<file path="config.mk">
export PLATFORM = ihp-sg13g2
export DESIGN_NAME = dma_master
export DESIGN_NICKNAME = d
export VERILOG_FILES = /design/src/rtl/dma_master_pkg.sv /design/src/rtl/dma_master.sv
export SDC_FILE = /design/constraint.sdc
export NUM_CORES = 1
export LEC_CHECK = 0
export BUFFER_PORTS_ARGS = -buffer_cell sg13g2_buf_2
export CORE_MARGIN = 20
export CORE_UTILIZATION = 35
export DETAILED_ROUTE_END_ITERATION = 10
export HOLD_SLACK_MARGIN = 0.03
export SYNTH_ARGS = -nofsm -noshare
export SYNTH_HDL_FRONTEND = slang
export SYNTH_SLANG_ARGS = --single-unit
</file>
<file path="constraint.sdc">
create_clock -name clk -period 1.95 [get_ports clk]
set_input_delay 0.2925 -clock clk [delete_from_list [all_inputs] [get_ports clk]]
set_output_delay 0.2925 -clock clk [all_outputs]
set_load 0.03 [all_outputs]
</file>
<file path="src/rtl/dma_master_pkg.sv">
// dma_master_pkg: shared bus widths and FSM state encodings for the DMA
// bus initiator. Imported by dma_master.
package dma_master_pkg;

    localparam int BUS_ADDR_WIDTH = 16;
    localparam int DATA_WIDTH     = 16;

    typedef enum logic [2:0] {
        DMA_IDLE = 3'd0,
        DMA_RD   = 3'd1,
        DMA_CAP  = 3'd2,
        DMA_WR   = 3'd3,
        DMA_DONE = 3'd4
    } dma_state_e;

endpackage

</file>
<file path="src/rtl/dma_master.sv">
// dma_master: bus initiator that copies a block of len words from a source
// bus address to a destination bus address, one word read then written at
// a time, in ascending order (3 cycles per word).
//
// Ports:
//   clk      in   system clock, rising edge
//   reset_   in   asynchronous active-low reset
//   start    in   one-cycle transfer request, sampled in IDLE only
//   src      in   first source word address (captured on start)
//   dst      in   first destination word address (captured on start)
//   len      in   word count (captured on start); 0 gives an immediate done
//   busy     out  transfer in progress (RD/CAP/WR)
//   done     out  one-cycle completion pulse
//   addr     out  bus address to the slaves
//   wdata    out  write data to the slaves
//   rdata    in   slave read data, valid the cycle after the address
//   rw_      out  1 = read, 0 = write
//
// State | meaning
// ------+---------------------------------------------------------------
// IDLE  | bus parked (addr=0, wdata=0, rw_=1), waiting for start
// RD    | read address src+i presented
// CAP   | address held; slave data captured into the buffer at cycle end
// WR    | write buffer to dst+i; slave commits at cycle end
// DONE  | done pulse for one cycle, bus parked
module dma_master
    import dma_master_pkg::*;
#(
    parameter int LEN_WIDTH = 8
) (
    input  logic                      clk,
    input  logic                      reset_,
    input  logic                      start,
    input  logic [BUS_ADDR_WIDTH-1:0] src,
    input  logic [BUS_ADDR_WIDTH-1:0] dst,
    input  logic [LEN_WIDTH-1:0]      len,
    output logic                      busy,
    output logic                      done,
    output logic [BUS_ADDR_WIDTH-1:0] addr,
    output logic [DATA_WIDTH-1:0]     wdata,
    input  logic [DATA_WIDTH-1:0]     rdata,
    output logic                      rw_
);

    dma_state_e                state_q, state_d;
    logic [BUS_ADDR_WIDTH-1:0] src_q, src_d;
    logic [BUS_ADDR_WIDTH-1:0] dst_q, dst_d;
    logic [LEN_WIDTH-1:0]      len_q, len_d;
    logic [LEN_WIDTH-1:0]      i_q, i_d;
    logic [LEN_WIDTH-1:0]      i_inc;
    logic [DATA_WIDTH-1:0]     buffer_q, buffer_d;
    logic [BUS_ADDR_WIDTH-1:0] addr_q, addr_d;
    logic [DATA_WIDTH-1:0]     wdata_q, wdata_d;
    logic                      rw_q, rw_d;
    logic                      busy_q, busy_d;
    logic                      done_q, done_d;

    assign i_inc = i_q + 1'b1;

    // Bus outputs are computed for the state being entered and registered,
    // so nothing on the bus is combinational from the inputs.
    always_comb begin
        state_d  = state_q;
        src_d    = src_q;
        dst_d    = dst_q;
        len_d    = len_q;
        i_d      = i_q;
        buffer_d = buffer_q;
        addr_d   = '0;
        wdata_d  = '0;
        rw_d     = 1'b1;
        busy_d   = 1'b0;
        done_d   = 1'b0;

        unique case (state_q)
            DMA_IDLE: begin
                if (start) begin
                    if (len != '0) begin
                        src_d   = src;
                        dst_d   = dst;
                        len_d   = len;
                        i_d     = '0;
                        state_d = DMA_RD;
                        addr_d  = src;
                        busy_d  = 1'b1;
                    end else begin
                        state_d = DMA_DONE;
                        done_d  = 1'b1;
                    end
                end
            end
            DMA_RD: begin
                state_d = DMA_CAP;
                addr_d  = addr_q;
                busy_d  = 1'b1;
            end
            DMA_CAP: begin
                buffer_d = rdata;
                state_d  = DMA_WR;
                addr_d   = dst_q + BUS_ADDR_WIDTH'(i_q);
                wdata_d  = rdata;
                rw_d     = 1'b0;
                busy_d   = 1'b1;
            end
            DMA_WR: begin
                if (i_q == len_q - 1'b1) begin
                    state_d = DMA_DONE;
                    done_d  = 1'b1;
                end else begin
                    i_d     = i_inc;
                    state_d = DMA_RD;
                    addr_d  = src_q + BUS_ADDR_WIDTH'(i_inc);
                    busy_d  = 1'b1;
                end
            end
            DMA_DONE: begin
                state_d = DMA_IDLE;
            end
            default: begin
                state_d = DMA_IDLE;
            end
        endcase
    end

    always_ff @(posedge clk or negedge reset_) begin
        if (!reset_) begin
            state_q  <= DMA_IDLE;
            src_q    <= '0;
            dst_q    <= '0;
            len_q    <= '0;
            i_q      <= '0;
            buffer_q <= '0;
            addr_q   <= '0;
            wdata_q  <= '0;
            rw_q     <= 1'b1;
            busy_q   <= 1'b0;
            done_q   <= 1'b0;
        end else begin
            state_q  <= state_d;
            src_q    <= src_d;
            dst_q    <= dst_d;
            len_q    <= len_d;
            i_q      <= i_d;
            buffer_q <= buffer_d;
            addr_q   <= addr_d;
            wdata_q  <= wdata_d;
            rw_q     <= rw_d;
            busy_q   <= busy_d;
            done_q   <= done_d;
        end
    end

    assign addr  = addr_q;
    assign wdata = wdata_q;
    assign rw_   = rw_q;
    assign busy  = busy_q;
    assign done  = done_q;

endmodule
</file>
# After elaboration in Yosys (flattened, before gate mapping)
# Index checks and enable logic that the tools add are counted.
[totals] reg_bits=86 latch_bits=0 ram_bits=0 rom_bits=0 wordCells=49 mem_count=0
[op_classes] n_addsub=4 mul=0 div=0 magnitude_cmp=0 eq_ne=7 n_shift=0 n_mux=22 bitwise_logic=0 reduce_logical=6
[ops] op="$mux 16" count=4
[ops] op="$pmux 16 s4" count=1
[ops] op="$add 16x8->16" count=2
[ops] op="$mux 8" count=3
[ops] op="$pmux 8 s2" count=1
[ops] op="$pmux 3 s4" count=1
[ops] op="$mux 3" count=3
[ops] op="$add 8x1->8 const B" count=1
[ops] op="$eq 8x8->1" count=1
[ops] op="$reduce_bool 8->1" count=1
[ops] op="$sub 8x1->8 const B" count=1
[ops] op="$mux 1" count=7
[ops] op="$eq 3x2->1 const B" count=2
[ops] op="$ne 2x2->1 const B" count=3
[ops] op="$reduce_and 4->1" count=1
[ops] op="$eq 3x1->1 const B" count=1
[ops] op="$logic_not 3->1" count=1
[ops] op="$pmux 1 s3" count=1
[ops] op="$reduce_and 3->1" count=1
[ops] op="$pmux 1 s2" count=1
[ops] op="$reduce_bool 2->1" count=1
[ops] op="$reduce_or 2->1" count=1

# Longest topological paths before layout
# Gate-level depths: netlist of run 1.
[logic_depth] ltp_word=4 depth_mapped=13 depth_no_buf=9

# Worst setup path after synthesis of run 1
# Ideal clock, no wire load.
[synth_path] path_type="register to register" from="reg i_q[1]" to="reg addr_q[9], in the netlist addr[9]" setup_time_ns=0.120 arrival_ns=1.677 slack_ns=0.153 stages_incl_launch_ff=12 synth_period_minus_slack_ns=1.797 cell_sequence="dfrbpq_1 > buf_8 > a21oi_2 > a221oi_1 > a22oi_1 > or4_1 > buf_4 > o21ai_1 > nand4_1 > a221oi_1 > or4_1 > and4_1"
[synth_via] elab_chain_len=4 elab_cells_between_ends=6
[synth_rtl] element="start: declaration" line="dma_master.sv:49" source="logic [LEN_WIDTH-1:0] i_q, i_d;"
[synth_rtl] element="start signal: assignment" line="dma_master.sv:143" source="i_q <= i_d;"
[synth_rtl] element="$add 8x1->8" line="dma_master.sv:58" source="assign i_inc = i_q + 1'b1;"
[synth_rtl] element="$add 16x8->16" line="dma_master.sv:112" source="addr_d = src_q + BUS_ADDR_WIDTH'(i_inc);"
[synth_rtl] element="$mux 16" line="dma_master.sv:106" source="if (i_q == len_q - 1'b1) begin"
[synth_rtl] element="$pmux 16 s4 *" line="dma_master.sv:75" source="unique case (state_q)"
[synth_rtl] element="end signal: assignment" line="dma_master.sv:145" source="addr_q <= addr_d;"
[synth_rtl] element="end: declaration" line="dma_master.sv:52" source="logic [BUS_ADDR_WIDTH-1:0] addr_q, addr_d;"
# Every way passes the cells marked *; elsewhere a longest branch is shown, timed or not.
# A chain may end at the register's enable or synchronous reset.

# Final worst setup path of run 1
[layout_path] from="reg i_q[0]" to="reg addr_q[9], in the netlist addr[9]"
# The elaborated chain is that of the path after synthesis.

==> flow_metrics.py, run 1 <==
metrics = {
    "grt": {
        "grt_use_total": 0.0667,
        "antenna_found_initial": 0,
        "grt_pass1_vias": 4492,
        "grt_max_degree": 17,
        "gr-total-overflow": 0,
        "grt_first_pass_wirelength_um": 30400,
    },
    "die": {
        "core_area_um2": 24800,
        "die_x_um": 201,
        "n_tap_cell": 0,
        "ios": 94,
        "dieArea_um2": 40200,
        "chipHeight_um": 201,
        "start_util": 0.363,
        "rows": 41,
    },
    "worst_hold_path": {
        "hold_depth": 2,
        "hold_path.class": "in2reg",
    },
    "pwr": {
        "power_frac_seq": 0.446,
        "peakVddDrop_v": 0.00983,
        "p_comb_frac": 0.341,
        "power_frac_clock": 0.213,
        "p_total_mw": 8.53,
        "switching_share": 0.303,
        "p_per_area_nw_per_um2": 779,
        "power.switching_mw": 2.58,
        "internal_power_mw": 5.95,
        "leakagePower_nw": 936,
    },
    "clock_tree": {
        "htree_levels": 4,
        "ctsHoldBuffers": 0,
        "numCtsBuffers": 17,
        "clkTransAtPathRegs_ps": 30,
        "clock_path_buffers": 2,
        "cts_sinks": 86,
        "insertion_delay_ps": 300,
        "cts_tree": "built",
        "root_buffer": "buf_8",
    },
    "placement": {
        "io_buffers": 93,
        "gp_congestion": 0.501,
        "hpwl_um": 15800,
    },
    "timing": {
        "tightest_slew_ps": 502,
        "final.period_utilization": 0.980,
        "drv_fanout": 1,
        "clock_skew_ps": 6.19,
        "fin_crit_ps": 1910,
        "fmax_ghz": 0.523,
        "timing.hold.ws_ps": 139,
        "finalMaxSlewViolations": 0,
        "setup_viol": 0,
        "hold_viol": 0,
        "fin_tns_setup_ps": 0,
        "rsz0062_at_grt": "true",
        "maxSlewHeadroom": 0.800,
    },
    "final_layout": {
        "seq_area_um2": 4220,
        "final_util": 0.441,
        "final_cell_mix": "105 x buf_2, 80 x dfrbpq_1, 71 x buf_1, 46 x o21ai_1, 38 x nor2_1",
        "diodes": 0,
        "fin_nets": 760,
        "area_growth_syn_to_layout_pct": 21.4,
        "final_layout_size_suffix_gt1_frac": 0.192,
        "final_common_cell": "buf_2",
        "nFillCells": 1493,
        "multi_input_area_um2": 4260,
    },
    "synth": {
        "syn-num-nets": 608,
        "synth_top_cell_by_area": "dfrbpq_1",
        "syn_inst": 549,
        "ys_ff_latch": 86,
        "yosysWarnings": 1,
        "yosys-top-cells-area": "dfrbpq_1 47%, mux2_1 6.6%, o21ai_1 4.6%",
        "ys_seq_area_frac": 0.467,
        "syn_area_per_cell_um2": 16.4,
        "synth_cell_types": 31,
        "synthesis.area_um2": 9030,
        "synth_top_area_frac": 0.467,
    },
    "worst_setup_path": {
        "crit_type": "reg2reg",
        "crit_family": "simple AND/OR/NAND/NOR gates",
        "slowest_stage": "or4_1",
        "critPathMaxFanout": 6,
        "worst_r2r_path_depth": 11,
        "critPathLaunchType": "flip-flop",
        "cp.arrival_ps": 2090,
        "crit_path_end_kind": "flip-flop",
        "cp_cell_sequence": "and2_2 -> a221oi_1 -> a21oi_1 -> or4_1 -> o21ai_1 -> nand4_1 -> buf_2 -> a221oi_1 -> buf_2 -> nand3_1 -> and4_1",
        "crit_buf_inv": 2,
        "path_depth": 11,
        "max_stage_delay_ps": 280,
        "required_ps": 2130,
    },
    "flow_run": {
        "maxCapViolations": 0,
    },
    "drt": {
        "first_pass_iters": 5,
        "dr.first_iter.drc_count": 276,
        "wl_metal2_um": 10700,
        "wl_metal3_um": 8630,
        "routed_wl_um": 20300,
        "vias_per_cell": 6.33,
        "metal4_length_um": 876,
        "remaining_drc_errors": 0,
        "vias": 4491,
        "wl_per_cell_um": 28.6,
        "antenna_left": 0,
        "dr.max_layer_used": "Metal5",
    },
    "outcome": {
        "status": "finished with violations",
        "violations": "max-fanout violations",
    },
}
through the flow:
stage | area (µm²) | cells | worst slack, ps
after floorplan | 9030 | 549 | 153
after global placement | 9960 | 659 | 59.5
after detailed placement | 9960 | 659 | -53.9
after CTS | 10800 | 687 | 1.20
after global routing | 11000 | 709 | -76.9
final | 11000 | 709 | 39.7
cell type report:
cell class | instances | area share
clock inverters | 10 | 0.00497
repair buffers | 180 | 0.142
flip-flops and latches | 86 | 0.385
clock buffers | 17 | 0.0684
inverters | 21 | 0.0104
multi-input cells | 395 | 0.389
cell usage after synthesis, drive strengths merged:
library cell	n
a21o	16
and2	30
nor4	3
xnor2	27
dfrbpq	86
or3	3
or2	7
nand3b	5
nor2b	7
o21ai	46
inv	21
nand4	13
nor2	38
nor3	27
buf	47
nand2	36
xor2	14
or4	5
nand3	23
nand2b	9
a221oi	13
and4	2
a21oi	17
and3	5
a22oi	16
mux2	33
what timing repair did:
| item | in CTS | in global routing |
|---|---|---|
| endpoints found under the hold margin | 0 | 0 |
| setup buffers | 1 | 22 |
| setup endpoints to repair | 2 | 15 |
| pin swaps | 2 | 14 |
| cloned | 0 | 0 |
| resized for setup | 3 | 9 |
sequential cells by signal, summed over array words and instances, names as in the netlist:
signal and cells:
busy 1, state_q 3, len_q 8, addr 16, rw_ 1, dst_q 16
wdata 16, i_q 8, src_q 16, done 1
final timing paths:
path	start	endpoint	slack, ps
min reg2reg	addr[3]	addr[3]	320
max reg2reg	i_q[0]	addr[9]	40
max in group asynchronous	reset_	dst_q[9]	1120
max	i_q[0]	addr[9]	40
min in group asynchronous	reset_	addr[10]	240
min	rdata[2]	wdata[2]	140
power by group through the flow:
stage          Combinational, mW  Sequential, mW  Clock, mW
6_report                    2.91            3.80       1.82
3_3_place_gp                2.69            3.81          0
4_1_cts                     2.80            3.82       1.85
2_1_floorplan               1.92            3.86          0
5_1_grt                     3.20            3.87       1.92
3_5_place_dp                2.77            3.84          0
cell families (layout without fill, tap and decap cells):
logic type / count (synthesis) / in the layout / synth area share
simple gates: 213 / 213 / 0.212
compound gates: 108 / 108 / 0.127
mux: 33 / 33 / 0.0663
xor+xnor: 41 / 41 / 0.0659
flops: 86 / 86 / 0.467
buf+inv: 68 / 228 / 0.0623
metal layers:
layer / up-vias / GRT usage
Metal1: 2287 / -
Metal2: 2034 / 0.171
Metal3: 164 / 0.103
Metal4: 6 / 0.000667
Metal5: - / 0
worst reg2reg max path: cells and delay by family (launching register included):
kind	cells	stage delay [ps]
buf+inv	2	260
flops	1	200
compound gates	4	610
simple gates	5	740
No activity file was read; power rests on OpenSTA's default activity.
==> run 2, diff against run 1 <==
--- a/config.mk
+++ b/config.mk
@@ -7,7 +7,7 @@
 export LEC_CHECK = 0
 export BUFFER_PORTS_ARGS = -buffer_cell sg13g2_buf_2
 export CORE_MARGIN = 20
-export CORE_UTILIZATION = 35
+export CORE_UTILIZATION = 30
 export DETAILED_ROUTE_END_ITERATION = 10
 export HOLD_SLACK_MARGIN = 0.03
 export SYNTH_ARGS = -nofsm -noshare
==> flow_metrics.py, run 2 (synthesis gave the netlist of run 1 again) <==
metrics = {
    "die": {
        "die_x_um": 213,
        "rows": 45,
        "start_util": 0.306,
        "chipHeight_um": 213,
        "ios": 94,
        "dieArea_um2": 45600,
        "core_area_um2": 29500,
        "n_tap_cell": 0,
    },
    "grt": {
        "grt_pass1_vias": 4274,
        "grt_first_pass_wirelength_um": 29000,
        "gr-total-overflow": 0,
        "antenna_found_initial": 0,
        "grt_use_total": 0.0563,
        "grt_max_degree": 17,
    },
    "final_layout": {
        "final_layout_size_suffix_gt1_frac": 0.186,
        "final_cell_mix": "101 x buf_2, 83 x dfrbpq_1, 65 x buf_1, 46 x o21ai_1, 38 x nor2_1",
        "nFillCells": 1894,
        "diodes": 0,
        "final_common_cell": "buf_2",
        "final_util": 0.369,
        "fin_nets": 751,
        "area_growth_syn_to_layout_pct": 20.6,
    },
    "timing": {
        "drv_fanout": 1,
        "final.period_utilization": 0.943,
        "fmax_ghz": 0.544,
        "maxSlewHeadroom": 0.801,
        "tightest_slew_ps": 500,
        "rsz0062_at_grt": "true",
        "clock_skew_ps": 6.58,
        "fin_crit_ps": 1840,
        "finalMaxSlewViolations": 0,
        "setup_viol": 0,
        "hold_viol": 0,
    },
    "outcome": {
        "status": "finished with violations",
        "violations": "max-fanout violations",
    },
    "drt": {
        "wl_per_cell_um": 27.3,
        "first_pass_iters": 4,
        "dr.first_iter.drc_count": 203,
        "remaining_drc_errors": 0,
        "routed_wl_um": 19100,
        "vias": 4204,
        "antenna_left": 0,
        "vias_per_cell": 6.01,
    },
    "worst_hold_path": {
        "hold_path.class": "in2reg",
    },
    "clock_tree": {
        "clkTransAtPathRegs_ps": 30,
        "ctsHoldBuffers": 0,
        "clock_path_buffers": 2,
        "cts_sinks": 86,
        "cts_tree": "built",
        "root_buffer": "buf_8",
        "numCtsBuffers": 17,
        "htree_levels": 4,
        "insertion_delay_ps": 300,
    },
    "placement": {
        "gp_congestion": 0.499,
        "hpwl_um": 15300,
        "io_buffers": 93,
    },
    "pwr": {
        "peakVddDrop_v": 0.00646,
        "p_per_area_nw_per_um2": 770,
        "leakagePower_nw": 1220,
        "p_total_mw": 8.39,
    },
    "worst_setup_path": {
        "required_ps": 2110,
        "critPathMaxFanout": 8,
        "cp.arrival_ps": 2000,
        "crit_type": "reg2reg",
        "crit_path_end_kind": "flip-flop",
        "critPathLaunchType": "flip-flop",
    },
    "flow_run": {
        "maxCapViolations": 0,
    },
}
## run 2: cell types whose count changed in the layout (fill, tap and decap cells not counted)
cell,before,now
buf_1,71,65
buf_2,105,101
buf_4,1,2
dfrbpq_1,80,83
dfrbpq_2,6,3
nand2_1,35,36
nand2_2,1,0
nor3_1,26,25
nor3_2,1,2
## run 2: path summary, 6_finish.rpt
check                                end  cells past startpoint  slack, ps      from
worst min register to register   addr[3]                      1        310   addr[3]
worst max-delay path            addr[14]                     10        110    i_q[0]
max in group asynchronous       src_q[6]                      3       1160    reset_
worst min-delay path            wdata[6]                      2        140  rdata[6]
min in group asynchronous       addr[11]                      1        290    reset_
worst max register to register  addr[14]                     10        110    i_q[0]
## run 2: area by class of cell
| class | count | area [µm²] | share of cell area |
|---|---|---|---|
| Clock buffer | 17 | 749 | 0.0688 |
| Clock inverter | 10 | 54.4 | 0.00500 |
| Inverter | 21 | 114 | 0.0105 |
| Multi-Input combinational cell | 395 | 4270 | 0.392 |
| Sequential cell | 86 | 4220 | 0.387 |
| Timing Repair Buffer | 171 | 1490 | 0.137 |
## run 2: routing by layer
metal	track usage	wire length [µm]	vias up
Metal1	-	-	2272
Metal3	0.0881	8050	53
Metal2	0.143	10800	1877
Metal4	0	222	2
Metal5	0	19	-
## run 2: worst max-delay path, stage by stage (launching register included)
cell and delay (ps):
dfrbpq_2 200, and2_2 110, a221oi_1 220, a21oi_1 120, or4_1 270, o21ai_1 60
nand4_1 190, a221oi_1 180, buf_2 150, a21o_1 120, nand4_1 80
## run 2: power breakdown
group	total [mW]	switching (mW)	internal, mW
logic	2.79	1.51	1.28
registers	3.79	0.397	3.39
clock network	1.81	0.564	1.24
## run 2: per-stage QoR
stage | setup TNS (ps) | hold slack, ps | std cells | setup slack [ps] | instance area, µm²
6_report | 0 | 143 | 700 | 111 | 10900
5_1_grt | -72.4 | 112 | 700 | -34.8 | 10900
4_1_cts | 0 | 116 | 695 | 9.67 | 10800
2_1_floorplan | 0 | 302 | 549 | 153 | 9030
3_5_place_dp | 0 | 310 | 668 | 22.2 | 10000
3_3_place_gp | 0 | 310 | 668 | 66.8 | 10000
## run 2: repair_timing
action | CTS | global route
resized for setup | 0 | 7
setup buffers | 0 | 5
hold endpoints to repair | 0 | 0
setup endpoints to repair | 0 | 23
==> run 3, diff against run 2 <==
--- a/config.mk
+++ b/config.mk
@@ -9,6 +9,7 @@
 export CORE_MARGIN = 20
 export CORE_UTILIZATION = 30
 export DETAILED_ROUTE_END_ITERATION = 10
+export GPL_TIMING_DRIVEN = 0
 export HOLD_SLACK_MARGIN = 0.03
 export SYNTH_ARGS = -nofsm -noshare
 export SYNTH_HDL_FRONTEND = slang
==> flow_metrics.py, run 3 (synthesis gave the netlist of run 1 again) <==
metrics = {
    "grt": {
        "grt_busiest_layer": "Metal2",
        "grt_pass1_vias": 4725,
        "use_metal3": 0.100,
        "gr-total-overflow": 0,
        "grt_use_total": 0.0682,
        "antenna_found_initial": 0,
        "use_metal4": 0.00333,
        "metal2_usage": 0.179,
        "grt_first_pass_wirelength_um": 34300,
        "grt_max_degree": 17,
    },
    "worst_setup_path": {
        "r2r-end": "addr[10]",
        "cp.arrival_ps": 2120,
        "required_ps": 2120,
        "worst_r2r_path_depth": 14,
        "critPathMaxFanout": 7,
        "crit_type": "reg2reg",
        "regToRegSetupSlack_ps": -2,
        "rr_startpoint": "i_q[2]",
        "crit_path_end_kind": "flip-flop",
        "critPathLaunchType": "flip-flop",
    },
    "flow_run": {
        "maxCapViolations": 0,
    },
    "worst_hold_path": {
        "holdPathEnd": "wdata[6]",
        "hold_depth": 2,
        "hold_path.class": "in2reg",
        "min-delay-start": "rdata[6]",
    },
    "die": {
        "start_util": 0.306,
        "core_area_um2": 29500,
        "n_tap_cell": 0,
        "dieArea_um2": 45600,
        "rows": 45,
        "die_x_um": 213,
        "chipHeight_um": 213,
        "ios": 94,
    },
    "final_layout": {
        "final_layout_size_suffix_gt1_frac": 0.256,
        "final_cell_mix": "116 x buf_2, 99 x buf_1, 76 x dfrbpq_1, 46 x o21ai_1, 36 x nor2_1",
        "diodes": 0,
        "fin_nets": 817,
        "final_common_cell": "buf_2",
        "area_growth_syn_to_layout_pct": 31.5,
    },
    "timing": {
        "hold_viol": 0,
        "fmax_ghz": 0.512,
        "fin_ws_ps": -2.02,
        "final.period_utilization": 1.00,
        "finalMaxSlewViolations": 0,
        "timing.hold.ws_ps": 145,
        "setup_viol": 1,
        "tightest_slew_ps": 439,
        "rsz0062_at_grt": "true",
        "clock_skew_ps": 4.11,
        "fin_tns_setup_ps": -2.02,
        "fin_crit_ps": 1950,
        "drv_fanout": 1,
        "maxSlewHeadroom": 0.825,
    },
    "outcome": {
        "violations": "max-fanout violations, negative setup slack",
        "status": "finished with violations",
    },
    "pwr": {
        "peakVddDrop_v": 0.0134,
        "p_per_area_nw_per_um2": 771,
        "leakagePower_nw": 1180,
    },
    "clock_tree": {
        "clkTransAtPathRegs_ps": 30,
        "numCtsBuffers": 17,
        "cts_tree": "built",
        "root_buffer": "buf_8",
        "cts_sinks": 86,
        "ctsHoldBuffers": 0,
        "htree_levels": 4,
        "clock_path_buffers": 2,
        "insertion_delay_ps": 290,
    },
    "drt": {
        "routed_wl_um": 23300,
        "antenna_left": 0,
        "first_pass_iters": 4,
        "vias": 4728,
        "dr.first_iter.drc_count": 277,
        "vias_per_cell": 6.17,
        "wl_per_cell_um": 30.4,
        "remaining_drc_errors": 0,
    },
    "placement": {
        "io_buffers": 93,
        "gp_congestion": 0.497,
        "post-place-ws_ps": -462,
        "hpwl_um": 17600,
    },
}
[run 3: changes by cell type in the layout (fill, tap and decap cells not counted), sizes merged]
cell / previous run / this run
buf: 188 / 254
[run 3: per-stage QoR]
stage / instances / total power [mW] / util / area, µm²
6_report: 766 / 9.16 / 0.403 / 11900
5_1_grt: 766 / 9.64 / 0.403 / 11900
4_1_cts: 758 / 8.93 / 0.393 / 11600
3_5_place_dp: 684 / 6.75 / 0.345 / 10200
3_3_place_gp: 642 / 6.59 / 0.335 / 9870
2_1_floorplan: 549 / 5.78 / - / 9030
[run 3: how the worst max path moves through the flow]
| stage | cells after the start | slack (ps) | start | end |
|---|---|---|---|---|
| finish | 14 | -2 | i_q[2] | addr[10] |
| global route | 13 | -120 | i_q[0] | addr[14] |
| CTS | 18 | -70 | len_q[1] | done |
| detailed placement | 15 | -460 | i_q[3] | addr[1] |
| global placement | 11 | -200 | i_q[1] | addr[9] |
| floorplan | 11 | 150 | i_q[1] | addr[9] |
[run 3: power breakdown]
group,total (mW),switching (mW),internal [mW]
sequential,3.75,0.351,3.40
combinational,3.59,1.87,1.72
clock,1.81,0.572,1.24
[run 3: worst max-delay path, stage by stage, from the launching register on]
cell      delay (ps)
dfrbpq_2         190
buf_8             80
a21oi_2           60
a221oi_1         160
buf_2            140
a21oi_2           60
or4_1            260
o21ai_1           70
nand4_1          180
buf_2            130
a221oi_1         160
buf_2            130
buf_2             80
or3_1             80
nand3_1           70
[run 3: repair_timing]
item | CTS | global route
setup buffers | 50 | 22
setup endpoints to repair | 68 | 66
gates resized for setup | 47 | 56
cloned | 0 | 0
pin swaps | 16 | 37
[run 3: routing by layer]
| layer | vias up | routed length, µm |
|---|---|---|
| Metal3 | 173 | 9400 |
| Metal4 | 0 | 1400 |
| Metal1 | 2407 | - |
| Metal2 | 2148 | 12500 |
| Metal5 | - | 0 |
[run 3: cell type report]
type,instances,area [µm²]
buffer,42,537
clock buffer,17,749
clock inverter,10,54.4
fill,1839,17600
inverter,21,116
multi-input combinational,395,4390
sequential,86,4230
timing repair buffer,195,1790
